**config.mk**
```make
export PLATFORM = ihp-sg13g2
export DESIGN_NAME = ram_port_arbiter
export DESIGN_NICKNAME = d
export VERILOG_FILES = /design/src/rtl/ram_port_arbiter.sv
export SDC_FILE = /design/constraint.sdc
export NUM_CORES = 1
export LEC_CHECK = 0
export ABC_AREA = 1
export BUFFER_PORTS_ARGS = -buffer_cell sg13g2_buf_2
export CAP_MARGIN = 20
export CORE_MARGIN = 24
export CORE_UTILIZATION = 29
export DETAILED_ROUTE_END_ITERATION = 12
export GPL_TIMING_DRIVEN = 0
export PLACE_DENSITY_LB_ADDON = 0.25
export SYNTH_ARGS = -nofsm -noshare
export SYNTH_HDL_FRONTEND = slang
export SYNTH_SLANG_ARGS = --single-unit
export TNS_END_PERCENT = 10
```
**constraint.sdc**
```tcl
create_clock -name clk -period 0.8 [get_ports clk]
set_input_delay 0.08 -clock clk [delete_from_list [all_inputs] [get_ports clk]]
set_output_delay 0.08 -clock clk [all_outputs]
set_load 0.02 [all_outputs]
```
**src/rtl/ram_port_arbiter.sv**
```systemverilog
`default_nettype none
// ============================================================================
// Module      : ram_port_arbiter
// Description : Shares one single-port synchronous-read data RAM between
//               instruction fetch (IF) and load/store (LS). LS has fixed
//               priority. A starvation counter forces one IF grant after
//               MAX_WAIT consecutive denied IF cycles. Read data returns one
//               cycle after the grant, and a per-owner rvalid pulse marks it.
// Ports       :
//   clk, rst_n                 clock, asynchronous active-low reset
//   if_req/if_addr             IF read request and word address
//   if_gnt                     IF accepted this cycle (combinational)
//   if_rvalid/if_rdata         IF completion (registered) and data (= ram_dout)
//   ls_req/ls_we/ls_addr/
//   ls_wdata                   LS request, write flag, address, write data
//   ls_gnt                     LS accepted this cycle (combinational)
//   ls_rvalid/ls_rdata         LS completion (registered) and data (= ram_dout)
//   ram_we/ram_addr/ram_din    RAM command
//   ram_dout                   RAM registered read data
// Revision    : 1.0 - initial release
// ============================================================================
module ram_port_arbiter #(
    parameter int ADDR_W   = 6,
    parameter int DATA_W   = 32,
    parameter int MAX_WAIT = 4
) (
    input  logic              clk,
    input  logic              rst_n,
    input  logic              if_req,
    input  logic [ADDR_W-1:0] if_addr,
    output logic              if_gnt,
    output logic              if_rvalid,
    output logic [DATA_W-1:0] if_rdata,
    input  logic              ls_req,
    input  logic              ls_we,
    input  logic [ADDR_W-1:0] ls_addr,
    input  logic [DATA_W-1:0] ls_wdata,
    output logic              ls_gnt,
    output logic              ls_rvalid,
    output logic [DATA_W-1:0] ls_rdata,
    output logic              ram_we,
    output logic [ADDR_W-1:0] ram_addr,
    output logic [DATA_W-1:0] ram_din,
    input  logic [DATA_W-1:0] ram_dout
);

    localparam logic [3:0] c_max_wait = 4'(MAX_WAIT);

    typedef enum logic [0:0] {
        LS_PRIO = 1'b0,
        IF_PRIO = 1'b1
    } prio_e;

    prio_e       prio_q,      prio_d;
    logic [3:0]  wait_cnt_q,  wait_cnt_d;
    logic        if_rvalid_q, if_rvalid_d;
    logic        ls_rvalid_q, ls_rvalid_d;

    // Grant decode. Gated by rst_n so nothing is granted (and no write
    // reaches the RAM) while reset is held.
    always_comb begin
        if_gnt = 1'b0;
        ls_gnt = 1'b0;
        if (rst_n) begin
            if (if_req && ls_req) begin
                if (prio_q == IF_PRIO) begin
                    if_gnt = 1'b1;
                end else begin
                    ls_gnt = 1'b1;
                end
            end else if (if_req) begin
                if_gnt = 1'b1;
            end else if (ls_req) begin
                ls_gnt = 1'b1;
            end
        end
    end

    // RAM command follows the winning requester; idle drives address 0.
    always_comb begin
        ram_we   = 1'b0;
        ram_addr = '0;
        ram_din  = ls_wdata;
        if (if_gnt) begin
            ram_addr = if_addr;
        end else if (ls_gnt) begin
            ram_addr = ls_addr;
            ram_we   = ls_we;
        end
    end

    // Starvation counter and priority state. The state looks at the next
    // counter value so IF is forced on the very cycle after the MAX_WAIT-th
    // denial, not one cycle later.
    always_comb begin
        wait_cnt_d  = wait_cnt_q;
        prio_d      = prio_q;
        if_rvalid_d = if_gnt;
        ls_rvalid_d = ls_gnt;

        if (!if_req || if_gnt) begin
            wait_cnt_d = 4'd0;
        end else if (wait_cnt_q < c_max_wait) begin
            wait_cnt_d = wait_cnt_q + 4'd1;
        end

        unique case (prio_q)
            LS_PRIO: begin
                if (wait_cnt_d == c_max_wait) begin
                    prio_d = IF_PRIO;
                end
            end
            IF_PRIO: begin
                if (if_gnt || !if_req) begin
                    prio_d = LS_PRIO;
                end
            end
            default: prio_d = LS_PRIO;
        endcase
    end

    always_ff @(posedge clk or negedge rst_n) begin
        if (!rst_n) begin
            prio_q      <= LS_PRIO;
            wait_cnt_q  <= 4'd0;
            if_rvalid_q <= 1'b0;
            ls_rvalid_q <= 1'b0;
        end else begin
            prio_q      <= prio_d;
            wait_cnt_q  <= wait_cnt_d;
            if_rvalid_q <= if_rvalid_d;
            ls_rvalid_q <= ls_rvalid_d;
        end
    end

    assign if_rvalid = if_rvalid_q;
    assign ls_rvalid = ls_rvalid_q;
    assign if_rdata  = ram_dout;
    assign ls_rdata  = ram_dout;

endmodule
`default_nettype wire

```
**ihp-sg13g2_excerpts/config.mk**
```make
# From ihp-sg13g2/config.mk (excerpt)
# The design's config.mk overrides what is set with ?=.
export DONT_USE_CELLS += \
sg13g2_lgcp_1 \
sg13g2_sighold \
sg13g2_slgcp_1 \
sg13g2_dfrbp_2
export CORE_MARGIN ?= 17.5
export PLACE_DENSITY ?= 0.65
export MIN_ROUTING_LAYER    ?= Metal2
export MAX_ROUTING_LAYER    ?= Metal5
```
**ihp-sg13g2_excerpts/tech.lef**
```lef
# From ihp-sg13g2/lef/sg13g2_tech.lef (excerpt)
LAYER Metal2
  TYPE ROUTING ;
  DIRECTION VERTICAL ;
  PITCH 0.48 ;
  WIDTH 0.20 ;
END Metal2
LAYER Metal3
  TYPE ROUTING ;
  DIRECTION HORIZONTAL ;
  PITCH 0.42 ;
  WIDTH 0.20 ;
END Metal3
LAYER Metal4
  TYPE ROUTING ;
  DIRECTION VERTICAL ;
  PITCH 0.48 ;
  WIDTH 0.20 ;
END Metal4
LAYER Metal5
  TYPE ROUTING ;
  DIRECTION HORIZONTAL ;
  PITCH 0.42 ;
  WIDTH 0.20 ;
END Metal5
# From ihp-sg13g2/lef/sg13g2_stdcell.lef (excerpt)
SITE CoreSite
  CLASS CORE ;
  SIZE 0.48 BY 3.78 ;
END CoreSite
```
**ihp-sg13g2_excerpts/setRC.tcl**
```tcl
# From ihp-sg13g2/setRC.tcl (excerpt)
# kohm/um and pF/um, for estimates until the routed wires are extracted.
set_layer_rc -layer Metal2 -resistance 2.53519E-03 -capacitance 1.69121E-04
set_layer_rc -layer Metal3 -resistance 1.54329E-03 -capacitance 1.82832E-04
set_layer_rc -layer Metal4 -resistance 6.31424E-04 -capacitance 1.66454E-04
set_layer_rc -layer Metal5 -resistance 6.84051E-04 -capacitance 8.57431E-05
set_wire_rc -signal -resistance 2.07259E-03 -capacitance 1.73072E-04
set_wire_rc -clock -resistance 2.48603E-03 -capacitance 1.44812E-04
```
**ihp-sg13g2_excerpts/cells.lib**
```liberty
/* Parts of the Liberty data used for synthesis and timing (excerpt, values as in the source). It
   holds, for a selection of cell families, the type with the most total area after synthesis (run
   1). It also covers part of the worst setup path after synthesis (run 1). Some of that path's arcs
   have their delay table, with only the index points near the path's slews and loads. Further
   tables are examples, with their first few index points only. Other cells, attributes and tables
   are omitted. */
/* ihp-sg13g2/lib/sg13g2_stdcell_typ_1p20V_25C.lib */
library (sg13g2_stdcell_typ_1p20V_25C) {
  delay_model : table_lookup;
  capacitive_load_unit (1,pf);
  leakage_power_unit : "1pW";
  time_unit : "1ns";
  voltage_unit : "1V";
  input_threshold_pct_fall : 50;
  input_threshold_pct_rise : 50;
  nom_temperature : 25;
  nom_voltage : 1.2;
  output_threshold_pct_fall : 50;
  output_threshold_pct_rise : 50;
  slew_lower_threshold_pct_fall : 20;
  slew_lower_threshold_pct_rise : 20;
  slew_upper_threshold_pct_fall : 80;
  slew_upper_threshold_pct_rise : 80;
  operating_conditions (sg13g2_stdcell_typ_1p20V_25C) {
    process : 1;
    temperature : 25;
    voltage : 1.2;
  }
  power_lut_template (POWER_7x7ds1) {
    variable_1 : input_transition_time;
    variable_2 : total_output_net_capacitance;
  }
  lu_table_template (TIMING_DELAY_7x7ds1) {
    variable_1 : input_net_transition;
    variable_2 : total_output_net_capacitance;
  }
  cell (sg13g2_buf_1) {
    area : 7.2576;
    cell_leakage_power : 110.317;
    pin (X) {
      direction : "output";
      function : "A";
      internal_power () {
        related_pin : "A";
        rise_power (POWER_7x7ds1) {
          index_1 ("0.0186, 0.0966, 0.174");
          index_2 ("0.001, 0.0234");
          values ( \
            "0.00571442, 0.00612442", \
            "0.00544305, 0.00577911", \
            "0.00548104, 0.00572757" \
          );
        }
      }
    }
    pin (A) {
      direction : "input";
      capacitance : 0.00226339;
    }
  }
  cell (sg13g2_dfrbpq_1) {
    area : 48.9888;
    cell_leakage_power : 510.516;
    pin (Q) {
      direction : "output";
      function : "IQ";
      timing () {
        related_pin : "CLK";
        timing_sense : non_unate;
        timing_type : rising_edge;
        cell_fall (TIMING_DELAY_7x7ds1) {
          index_1 ("0.0186, 0.0966");
          index_2 ("0.001, 0.0234, 0.039");
          values ( \
            "0.154285, 0.209118, 0.243731", \
            "0.191894, 0.246853, 0.281603" \
          );
        }
      }
    }
    pin (CLK) {
      direction : "input";
      capacitance : 0.00276968;
    }
    pin (D) {
      direction : "input";
      capacitance : 0.00141962;
    }
    pin (RESET_B) {
      direction : "input";
      capacitance : 0.00508666;
    }
    ff (IQ,IQN) {
      clear : "RESET_B'";
      clocked_on : "CLK";
      next_state : "D";
    }
  }
  cell (sg13g2_inv_2) {
    area : 7.2576;
    pin (Y) {
      direction : "output";
      function : "!(A)";
      timing () {
        related_pin : "A";
        timing_sense : negative_unate;
        timing_type : combinational;
        cell_fall (TIMING_DELAY_7x7ds1) {
          index_1 ("0.0186, 0.0966, 0.174");
          index_2 ("0.001, 0.0468");
          values ( \
            "0.0173028, 0.0716669", \
            "0.0342181, 0.117249", \
            "0.0429622, 0.15119" \
          );
        }
      }
    }
    pin (A) {
      direction : "input";
      capacitance : 0.00567488;
    }
  }
  cell (sg13g2_inv_4) {
    area : 10.8864;
    pin (Y) {
      direction : "output";
      function : "!(A)";
      timing () {
        related_pin : "A";
        timing_sense : negative_unate;
        timing_type : combinational;
        cell_fall (TIMING_DELAY_7x7ds1) {
          index_1 ("0.174, 0.3294, 0.6408");
          index_2 ("0.001, 0.0936");
          values ( \
            "0.0399339, 0.151627", \
            "0.0498548, 0.202455", \
            "0.0632911, 0.277363" \
          );
        }
      }
    }
    pin (A) {
      direction : "input";
      capacitance : 0.0112211;
    }
  }
  cell (sg13g2_nand2_2) {
    area : 10.8864;
    cell_leakage_power : 160.595;
    pin (Y) {
      direction : "output";
      function : "!(A*B)";
      timing () {
        related_pin : "A";
        timing_sense : negative_unate;
        timing_type : combinational;
        cell_rise (TIMING_DELAY_7x7ds1) {
          index_1 ("0.0186, 0.0966");
          index_2 ("0.001, 0.0468, 0.078");
          values ( \
            "0.0204448, 0.0866931, 0.130066", \
            "0.0389719, 0.129352, 0.17423" \
          );
        }
      }
    }
    pin (A) {
      direction : "input";
      capacitance : 0.00559162;
    }
    pin (B) {
      direction : "input";
      capacitance : 0.00571313;
    }
  }
  cell (sg13g2_nor3_2) {
    area : 16.3296;
    pin (Y) {
      direction : "output";
      function : "!(A+B+C)";
      timing () {
        related_pin : "C";
        timing_sense : negative_unate;
        timing_type : combinational;
        cell_rise (TIMING_DELAY_7x7ds1) {
          index_1 ("0.0186, 0.0966");
          index_2 ("0.001, 0.0468");
          values ( \
            "0.0462979, 0.253526", \
            "0.0695274, 0.282839" \
          );
        }
      }
    }
    pin (A) {
      direction : "input";
      capacitance : 0.00575969;
    }
    pin (B) {
      direction : "input";
      capacitance : 0.0057518;
    }
    pin (C) {
      direction : "input";
      capacitance : 0.00557185;
    }
  }
  cell (sg13g2_o21ai_1) {
    area : 9.072;
    pin (Y) {
      direction : "output";
      function : "!((A1+A2)*B1)";
      timing () {
        related_pin : "A2";
        timing_sense : negative_unate;
        timing_type : combinational;
        cell_rise (TIMING_DELAY_7x7ds1) {
          index_1 ("0.0186, 0.0966");
          index_2 ("0.001, 0.0234");
          values ( \
            "0.0584838, 0.216364", \
            "0.0878974, 0.251992" \
          );
        }
      }
    }
    pin (A1) {
      direction : "input";
      capacitance : 0.00337155;
    }
    pin (A2) {
      direction : "input";
      capacitance : 0.0033406;
    }
    pin (B1) {
      direction : "input";
      capacitance : 0.00320963;
    }
  }
}
```
* The excerpt's cells in the synthesized netlist (run 1)
** Cells by type
- buf_1 :: number 96, area 696.7 um^2
- dfrbpq_1 :: number 7, area 342.9 um^2
- nand2_2 :: number 10, area 108.9 um^2
- o21ai_1 :: number 6, area 54.4 um^2
- inv_4 :: number 4, area 43.5 um^2
- inv_2 :: number 3, area 21.8 um^2
- nor3_2 :: number 1, area 16.3 um^2
- other types (10) :: number 35, area 279.4 um^2
- all cells :: number 162, area 1564.0 um^2

* Worst setup path after synthesis (run 1), arc by arc
OpenSTA, ideal clock, no wires.
** Launch
- Path type :: reg-to-output
- Launch clock arrival :: 0.0000 ns
** Arcs
- dfrbpq_1 :: arc CLK -> Q, edge in and out rise -> fall, input transition 0.0000 ns, load 0.0196 pF, cell delay 0.1908 ns, arrival at the output 0.1908 ns
- nand2_2 :: arc A -> Y, edge in and out fall -> rise, input transition 0.0678 ns, load 0.0058 pF, cell delay 0.0406 ns, arrival at the output 0.2314 ns
- inv_2 :: arc A -> Y, edge in and out rise -> fall, input transition 0.0316 ns, load 0.0082 pF, cell delay 0.0295 ns, arrival at the output 0.2609 ns
- nor3_2 :: arc C -> Y, edge in and out fall -> rise, input transition 0.0210 ns, load 0.0328 pF, cell delay 0.1912 ns, arrival at the output 0.4521 ns
- inv_4 :: arc A -> Y, edge in and out rise -> fall, input transition 0.2368 ns, load 0.0218 pF, cell delay 0.0727 ns, arrival at the output 0.5248 ns
- o21ai_1 :: arc A2 -> Y, edge in and out fall -> rise, input transition 0.0550 ns, load 0.0200 pF, cell delay 0.2086 ns, arrival at the output 0.7334 ns
** End of the path
- Data arrival time :: 0.7334 ns
- Data required time :: 0.7200 ns
- Path slack :: -0.0134 ns

==> results of run 1 <==
[synth_stat cells, drive strengths merged]
master | n | area [um2]
nor2 | 5 | 43.5
dfrbpq | 7 | 343
a21oi | 2 | 23.6
and3 | 1 | 12.7
buf | 97 | 720
nor2b | 1 | 9.07
o21ai | 6 | 54.4
nor3 | 1 | 16.3
inv | 19 | 131
nand2 | 19 | 174
nand3 | 4 | 36.3
[flip-flops by register name, indices dropped and copies added (netlist names)]
| register | cells |
|---|---|
| if_rvalid | 1 |
| wait_cnt_q | 4 |
| ls_rvalid | 1 |
| prio_q | 1 |
[power by group]
group | internal (mW) | switching, mW
clock | 0.140 | 0.0735
combinational | 0.250 | 0.332
sequential | 0.489 | 0.00588
total | 0.879 | 0.412
[metrics by stage]
| step | power, mW | setup slack, ns | utilization | hold WS, ns |
|---|---|---|---|---|
| 2_1_floorplan | 0.811 | -0.0134 | - | 0.177 |
| 3_5_place_dp | 1.08 | -0.174 | 0.538 | 0.262 |
| 6_report | 1.29 | -0.145 | 0.550 | 0.101 |
| 4_1_cts | 1.30 | -0.156 | 0.550 | 0.0982 |
| 3_3_place_gp | 1.08 | -0.0161 | 0.536 | 0.282 |
| 5_1_grt | 1.36 | -0.214 | 0.550 | 0.0970 |
[kinds of logic after synthesis]
family,after synthesis,synth area share
AOI/OAI and AO/OA,8,0.0499
DFF,7,0.219
and+or+nand+nor,31,0.187
buffers and inverters,116,0.544
[metal layers]
metal   up-vias  global-route usage  part of all wire
Metal1      650                   -                 -
Metal2      516               0.168              0.43
Metal3        2               0.180              0.57
Metal4        0                   0                 0
Metal5        -                   0                 0
[final cells by class]
class / instances / share of cell area
multi-input combinational: 39 / 0.135
clock buffer: 3 / 0.0159
buffer: 97 / 0.262
inverter: 19 / 0.0476
timing repair buffer: 125 / 0.412
clock inverter: 1 / 0.00198
sequential: 7 / 0.125
[worst paths after layout]
| path | end | slack [ns] | depth (start not counted) |
|---|---|---|---|
| max | ram_addr[3] | -0.15 | 7 |
| min | wait_cnt_q[3]$_DFF_PN0_ | 0.10 | 1 |
| max reg2reg | prio_q$_DFF_PN0_ | 0.05 | 8 |
| min reg2reg | wait_cnt_q[3]$_DFF_PN0_ | 0.35 | 2 |
| max in group asynchronous | wait_cnt_q[1]$_DFF_PN0_ | 0.51 | 2 |
| min in group clk | ls_rvalid$_DFF_PN0_ | 0.12 | 3 |
[critical path: cells and delay by family (launching register included)]
family | cells | cell delay (ns)
AND/OR/NAND/NOR | 3 | 0.20
AO/OA/AOI/OAI | 1 | 0.04
buffers and inverters | 3 | 0.25
flip-flops | 1 | 0.21
[what timing repair did]
item                       in CTS  in global routing
resized for setup               2                  0
setup endpoints to repair       9                 10
setup buffers                   1                  0
==> results.md, run 1 <==
* Slew Viols, Final at 0
* RSZ-0062 raised after global routing: yes
* Final hold violation count at 0
* Failing checks: negative setup slack
* Crit. End Element: primary output
* Syn-to-layout area delta at 75.6%
* Worst Max-Slew Pin Slew at 0.144 ns
* 1st-iter DRT viols at 24
* Finished Layout Cells at 291
* Vias in the first global route at 1,317
* Startpoint types: flop
* CTS Buffer Depth at 2
* Final setup margin at -0.145 ns
* Crit path time final at 0.945 ns
* Post-route setup TNS at -0.943 ns
* H-Tree Level Count at 1
* CORE AREA at 5000 um2
* Initial antenna violation count at 0
* Die Width at 121 um
* PD cells at 470 nW/um2
* Multi-input logic area at 370 um2
* Post-route Metal2 wirelength at 4.13 mm
* Critical path's slowest cell: dfrbpq_2
* Storage element area at 345 um2
* DR WL Metal4 at 0 um
* CP Cell Sequence: inv_4 -> nand2_2 -> and3_1 -> buf_8 -> nand2_2 -> o21ai_1 -> buf_2
* Max-fanout violation count at 0
* Post-detail-place hpwl at 9.15 mm
* Critical path type: flop to primary output
* Post-DRT Antenna Nets at 0
* GRT overflow at 0
* Synthesis Warnings at 1
* VDD IR max at 3.50 mV
* Final setup violation count at 8
* # hold bufs at CTS at 0
* Worst path required time at 0.72 ns
* Total track usage at 0.0878
* Area of the die at 14,700 um2
* Clock Tree Root: buf_4
* Ant. Diodes at 0
* Routed wl Metal3 at 5.44 mm
* Max-Cap Viols at 0
* Port Buffer Count at 123
* Area post-placement at 2690 um2
* Min-Delay Path Class: input pin to asynchronous set/reset pin
* Taps Inserted at 0
* Ratio of cells with drive above 1 in the final layout at 0.515
* Routability Congestion at 0.809
* Critical-path maximum fanout at 8
* Synthesized instance count at 162
* Num CTS Buffers at 3
* Launch point of the worst path: prio_q$_DFF_PN0_
* Worst Path Arrival at 0.87 ns
* Placed cells at 286
* Status: finished, violations left
* Die height at 121 um
* Avg WL per Cell at 32.9 um
* First-pass GRT wire length at 12.5 mm
* WL final at 9.56 mm
* Worst skew pair latency at 0.16 ns
* Sequential-to-total area share from yosys stat at 0.219
* Vias/cell at 4.01
* Worst-path clk slew at 0.03 ns
* Synthesized flop and latch total at 7
* Starting Density at 0.313
* RR Startpoint: prio_q$_DFF_PN0_
* Design area at 2750 um2
* Ports at 188
* FILL cells at 311
* DR pass1 iterations at 4
* CTS tree: done
* Mapped Avg Cell Area at 9.65 um2
* Leading cell types in the layout, fill and taps excluded: buf_2, buf_1, inv_1
* TritonCTS Sinks at 7
* Setup Skew at 0.00139 ns
* Crit path top cell by count: nand2_2
* Fmax at 1.06 GHz
* Num rows at 18
* Yosys cell types at 17
* Drt drc at 0
* Final cycle utilization of the critical path at 1.18
* Commonest non-fill, non-tap cell in the layout: buf_2
* Syn nets at 243
* Largest net degree at the start of global routing at 9
* P_leak at 161 nW
* Netlist Area Pre-Place at 1560 um2
* Via count at 1,168
* NumNets Final at 373
* Slew HR at 0.943
* Slowest stage delay, CP at 0.21 ns
Note: power is estimated with default switching activity, not from simulation.
==> run 2: changes to the inputs <==
REMOVE_ABC_BUFFERS = 1   (was default)
==> run 2 against run 1 <==
Net effect:
- the run still ends with negative setup slack unresolved
- setup slack got worse by 0.011 ns
- power down 34%
- critical endpoint unchanged
- routed wire length decreased by 19%
- hold slack got worse by 0.0015 ns
- register-to-register slack is essentially flat
- largest power group is now registers
==> results.md, run 2 (synthesis gave the netlist of run 1 again) <==
* Status: finished, violations left (unchanged)
* Failing checks: negative setup slack (unchanged)
* P_leak at 241 nW (was 161 nW)
* GRT overflow at 0 (unchanged)
* Via count at 742 (was 1,168)
* Worst skew pair latency at 0.16 ns (about the same)
* Port Buffer Count at 27 (was 123)
* Num rows at 18 (unchanged)
* Critical path type: flop to primary output (unchanged)
* Die height at 121 um (unchanged)
* Largest net degree at the start of global routing at 9 (unchanged)
* Num CTS Buffers at 3 (unchanged)
* Drt drc at 0 (unchanged)
* Final setup violation count at 8 (unchanged)
* Ports at 188 (unchanged)
* WL final at 7.71 mm (was 9.56 mm)
* Avg WL per Cell at 77.1 um (was 32.9 um)
* Crit path top cell by count: nand2_2 (unchanged)
* Routability Congestion at 0.572 (was 0.809)
* Crit path time final at 0.956 ns (was 0.945 ns)
* Startpoint types: flop (unchanged)
* Syn-to-layout area delta at -25.2% (was 75.6%)
* Max-Cap Viols at 0 (unchanged)
* Setup Skew at 0.00516 ns (was 0.00139 ns)
* Starting Density at 0.313 (unchanged)
* RSZ-0062 raised after global routing: yes (unchanged)
* Critical-path maximum fanout at 8 (unchanged)
* Critical path's slowest cell: dfrbpq_2 (unchanged)
* Vias/cell at 7.42 (was 4.01)
* Ant. Diodes at 0 (unchanged)
* Final cycle utilization of the critical path at 1.20 (was 1.18)
* TritonCTS Sinks at 7 (unchanged)
* # hold bufs at CTS at 0 (unchanged)
* CTS tree: done (unchanged)
* Ratio of cells with drive above 1 in the final layout at 0.540 (was 0.515)
* Die Width at 121 um (unchanged)
* Commonest non-fill, non-tap cell in the layout: buf_2 (unchanged)
* CTS Buffer Depth at 2 (unchanged)
* PD cells at 729 nW/um2 (was 470 nW/um2)
* Initial antenna violation count at 0 (unchanged)
* Leading cell types in the layout, fill and taps excluded: buf_2, inv_1, nand2_2 (was buf_2, buf_1, inv_1)
* NumNets Final at 182 (was 373)
* Worst Path Arrival at 0.88 ns (was 0.87 ns)
* Slowest stage delay, CP at 0.21 ns (about the same)
* Fmax at 1.05 GHz (was 1.06 GHz)
* CP Cell Sequence: inv_4 -> nand2_2 -> and3_2 -> nand2_2 -> o21ai_1 -> buf_2 (was inv_4 -> nand2_2 -> and3_1 -> buf_8 -> nand2_2 -> o21ai_1 -> buf_2)
* R2R Setup Slk at 0.05 ns (about the same)
* Slew Viols, Final at 0 (unchanged)
* Fin util at 0.234 (was 0.550)
* 1st-iter DRT viols at 46 (was 24)
* Max-fanout violation count at 0 (unchanged)
* VDD IR max at 1.43 mV (was 3.50 mV)
* Total track usage at 0.0681 (was 0.0878)
* Worst-path clk slew at 0.04 ns (was 0.03 ns)
* Slew HR at 0.939 (was 0.943)
* Vias in the first global route at 813 (was 1,317)
* Min-Delay Path Class: input pin to asynchronous set/reset pin (unchanged)
* Crit. End Element: primary output (unchanged)
* Post-detail-place hpwl at 6.85 mm (was 9.15 mm)
* Final hold slack at 0.0996 ns (was 0.101 ns)
* Post-DRT Antenna Nets at 0 (unchanged)
* Final setup margin at -0.156 ns (was -0.145 ns)
* Worst Max-Slew Pin Slew at 0.153 ns (was 0.144 ns)
* Most flops, register: wait_cnt_q (unchanged)
* Clock Tree Root: buf_4 (unchanged)
* DR pass1 iterations at 4 (unchanged)
* First-pass GRT wire length at 9.14 mm (was 12.5 mm)
* Worst path required time at 0.72 ns (about the same)
* Taps Inserted at 0 (unchanged)
* CORE AREA at 5000 um2 (unchanged)
* H-Tree Level Count at 1 (unchanged)
* Max reg flops at 4 (unchanged)
* Area of the die at 14,700 um2 (unchanged)
* Final hold violation count at 0 (unchanged)
-- run 2: final timing paths --
kind	startpoint	to	cells after the start
max in group asynchronous	rst_n	if_rvalid$_DFF_PN0_	2
worst min register to register	wait_cnt_q[3]$_DFF_PN0_	wait_cnt_q[3]$_DFF_PN0_	2
worst min-delay path	rst_n	wait_cnt_q[3]$_DFF_PN0_	1
worst max-delay path	prio_q$_DFF_PN0_	ram_addr[3]	6
min in group clk	ls_req	ls_rvalid$_DFF_PN0_	3
worst max register to register	prio_q$_DFF_PN0_	prio_q$_DFF_PN0_	8
-- run 2: what timing repair did --
action / CTS / global route
resized for setup: 3 / 0
pin swaps: 1 / 0
setup buffers: 3 / 0
endpoints found under the setup margin: 9 / 10
-- run 2: area by class of cell --
cell class	instances	area, um2
Clock inverter	1	5.44
Sequential cell	7	345
Multi-Input combinational cell	39	370
Clock buffer	3	43.5
Timing Repair Buffer	31	276
Fill cell	379	3830
Inverter	19	131
-- run 2: report_power, final --
| part | internal (mW) | switching [mW] | total [mW] |
|---|---|---|---|
| Combinational | 0.0570 | 0.0748 | 0.132 |
| Clock | 0.141 | 0.0857 | 0.227 |
| Sequential | 0.489 | 0.00563 | 0.494 |
| Total | 0.686 | 0.166 | 0.853 |
-- run 2: metal layers --
| layer | vias to the layer above | global-route usage | wire, um |
|---|---|---|---|
| Metal1 | 270 | - | - |
| Metal2 | 383 | 0.0770 | 2040 |
| Metal3 | 51 | 0.161 | 5020 |
| Metal4 | 38 | 0 | 68 |
| Metal5 | - | 0.0204 | 583 |
-- run 2: stage by stage --
stage	total power, mW	setup TNS, ns	instances	setup WS (ns)	cell area (um2)
global placement	0.625	-0.416	92	-0.0707	1090
detailed placement	0.628	-1.78	93	-0.232	1100
floorplan	0.561	-0.0802	65	-0.0134	844
finish	0.853	-1.03	100	-0.156	1170
global route	0.893	-1.55	100	-0.225	1170
CTS	0.859	-1.09	100	-0.163	1170
-- run 2: critical path, delay by kind of cell, from the launching register on --
family | cells | cell delay, ns
AOI/OAI and AO/OA | 1 | 0.04
buffers and inverters | 2 | 0.16
DFF | 1 | 0.21
and+or+nand+nor | 3 | 0.31
==> run 3: changes to the inputs <==
PLACE_DENSITY = 0.83   (was default)
PLACE_DENSITY_LB_ADDON = default   (was 0.25)
==> run 3 against run 2 <==
Net effect:
- the flow still finishes with violations (negative setup slack)
- clock skew down 0.0016 ns
- maximum frequency down 2.1%
- first-iteration DRC count up 20%
- critical path depth unchanged
- global-route usage down 0.064 points
- hold slack better by 0.0018 ns
- sequential share of layout area down 1.1 points
- critical path type unchanged
- largest power group unchanged
- highest routed layer unchanged
==> results.md, run 3 (synthesis gave the netlist of run 1 again) <==
* Critical-path maximum fanout at 8 (unchanged)
* Max-Cap Viols at 0 (unchanged)
* Total power draw at 0.859 mW (was 0.853 mW)
* Startpoint types: flop (unchanged)
* Multi-input logic area at 370 um2 (unchanged)
* Fin util at 0.243 (was 0.234)
* WL final at 7.66 mm (was 7.71 mm)
* Sw frac at 0.192 (was 0.195)
* Num CTS Buffers at 3 (unchanged)
* DR pass1 iterations at 4 (unchanged)
* VDD IR max at 2.36 mV (was 1.43 mV)
* Internal power at 0.693 mW (was 0.686 mW)
* 1st-iter DRT viols at 55 (was 46)
* Failing checks: negative setup slack (unchanged)
* Clock Power Share at 0.261 (was 0.266)
* Net switching power at 0.165 mW (was 0.166 mW)
* Setup Skew at 0.00359 ns (was 0.00516 ns)
* RSZ-0062 raised after global routing: yes (unchanged)
* Vias/cell at 7.00 (was 7.42)
* Ports at 188 (unchanged)
* Final setup margin at -0.177 ns (was -0.156 ns)
* Avg WL per Cell at 75.1 um (was 77.1 um)
* Slew Viols, Final at 0 (unchanged)
* H-Tree Level Count at 1 (unchanged)
* Initial antenna violation count at 0 (unchanged)
* Final hold violation count at 0 (unchanged)
* Area post-placement at 1100 um2 (unchanged)
* Post-route Metal2 wirelength at 2.10 mm (was 2.04 mm)
* Crit path time final at 0.977 ns (was 0.956 ns)
* Ant. Diodes at 0 (unchanged)
* Final hold slack at 0.101 ns (was 0.0996 ns)
* Ratio of cells with drive above 1 in the final layout at 0.529 (was 0.540)
* Post-detail-place hpwl at 6.84 mm (was 6.85 mm)
* Worst Path Arrival at 0.90 ns (was 0.88 ns)
* Final cycle utilization of the critical path at 1.22 (was 1.20)
* PD cells at 708 nW/um2 (was 729 nW/um2)
* Placed cells at 93 (unchanged)
* Worst path required time at 0.72 ns (about the same)
* Final setup violation count at 9 (was 8)
* CTS tree: done (unchanged)
* Min-Delay Path Class: input pin to asynchronous set/reset pin (unchanged)
* Critical path type: flop to primary output (unchanged)
* Part of the power in registers at 0.576 (was 0.580)
* Routed wl Metal3 at 4.93 mm (was 5.02 mm)
* Fmax at 1.02 GHz (was 1.05 GHz)
* Taps Inserted at 0 (unchanged)
* Worst-path clk slew at 0.04 ns (about the same)
* Num rows at 18 (unchanged)
* Worst Max-Slew Pin Slew at 0.144 ns (was 0.153 ns)
* # hold bufs at CTS at 0 (unchanged)
* Via count at 714 (was 742)
* Routability Congestion at 0.592 (was 0.572)
* NumNets Final at 184 (was 182)
* Post-route setup TNS at -1.16 ns (was -1.03 ns)
* Total track usage at 0.0675 (was 0.0681)
* Area of the die at 14,700 um2 (unchanged)
* Leading cell types in the layout, fill and taps excluded: buf_2, inv_1, nand2_2 (unchanged)
* Status: finished, violations left (unchanged)
* Design area at 1210 um2 (was 1170 um2)
* Post-DRT Antenna Nets at 0 (unchanged)
* Clock Tree Root: buf_4 (unchanged)
* Syn-to-layout area delta at -22.4% (was -25.2%)
* GRT overflow at 0 (unchanged)
* Commonest non-fill, non-tap cell in the layout: buf_2 (unchanged)
* Crit. End Element: primary output (unchanged)
* CORE AREA at 5000 um2 (unchanged)
* P_leak at 240 nW (was 241 nW)
* Slew HR at 0.943 (was 0.939)
* Storage element area at 345 um2 (unchanged)
* CTS Buffer Depth at 2 (unchanged)
* Drt drc at 0 (unchanged)
* Starting Density at 0.313 (unchanged)
* Finished Layout Cells at 102 (was 100)
* RR Startpoint: prio_q$_DFF_PN0_ (unchanged)
* Launch point of the worst path: prio_q$_DFF_PN0_ (unchanged)
* Die Width at 121 um (unchanged)
* Worst skew pair latency at 0.16 ns (about the same)
* FILL cells at 368 (was 379)
* Max reg flops at 4 (unchanged)
* Most flops, register: wait_cnt_q (unchanged)
* Largest net degree at the start of global routing at 9 (unchanged)
* Die height at 121 um (unchanged)
* Vias in the first global route at 793 (was 813)
* First-pass GRT wire length at 9.02 mm (was 9.14 mm)
* Max-fanout violation count at 0 (unchanged)
* Comb pwr share at 0.163 (was 0.155)
* Port Buffer Count at 27 (unchanged)
* DR WL Metal4 at 54 um (was 68 um)
* DP Worst Slack at -0.235 ns (was -0.232 ns)
* TritonCTS Sinks at 7 (unchanged)
-- run 3: cell count changes in the layout (fill, tap and decap cells not counted), sizes merged --
cell,before,now
buf,34,36
-- run 3: repair_timing --
item | CTS | global route
setup buffers | 3 | 2
gates resized for setup | 3 | 2
setup endpoints to repair | 9 | 10
pin swaps | 1 | 1
-- run 3: final cells by class --
cell class	instances	share of cell area
clock buffers	3	0.0359
inverters	19	0.108
repair buffers	33	0.263
flip-flops and latches	7	0.284
clock inverters	1	0.00448
multi-input cells	39	0.305
-- run 3: worst max-delay path: stages, from the launching register on --
cell and delay, ns:
dfrbpq_2 0.21, inv_4 0.03, nand2_2 0.03, and3_2 0.22, nand2_2 0.07, o21ai_1 0.05, buf_2 0.13
-- run 3: final timing paths --
check	end	slack, ns	depth (start not counted)
max in group asynchronous	if_rvalid$_DFF_PN0_	0.51	2
worst min-delay path	wait_cnt_q[1]$_DFF_PN0_	0.10	1
worst min register to register	wait_cnt_q[3]$_DFF_PN0_	0.34	2
worst max register to register	prio_q$_DFF_PN0_	0.06	8
worst max-delay path	ram_addr[4]	-0.18	6
min in group clk	ram_din[0]	0.16	0
-- run 3: per-layer routing --
metal	share of wire	up-vias	track usage
Metal2	0.27	352	0.0763
Metal3	0.64	52	0.159
Metal5	0.075	-	0.0204
Metal1	-	272	-
Metal4	0.0071	38	0
-- run 3: power by group through the flow --
stage / Sequential, mW / Clock (mW) / Combinational (mW)
2_1_floorplan: 0.501 / 0 / 0.0605
6_report: 0.495 / 0.224 / 0.140
3_5_place_dp: 0.499 / 0 / 0.130
4_1_cts: 0.495 / 0.231 / 0.133
5_1_grt: 0.495 / 0.250 / 0.155
3_3_place_gp: 0.499 / 0 / 0.124
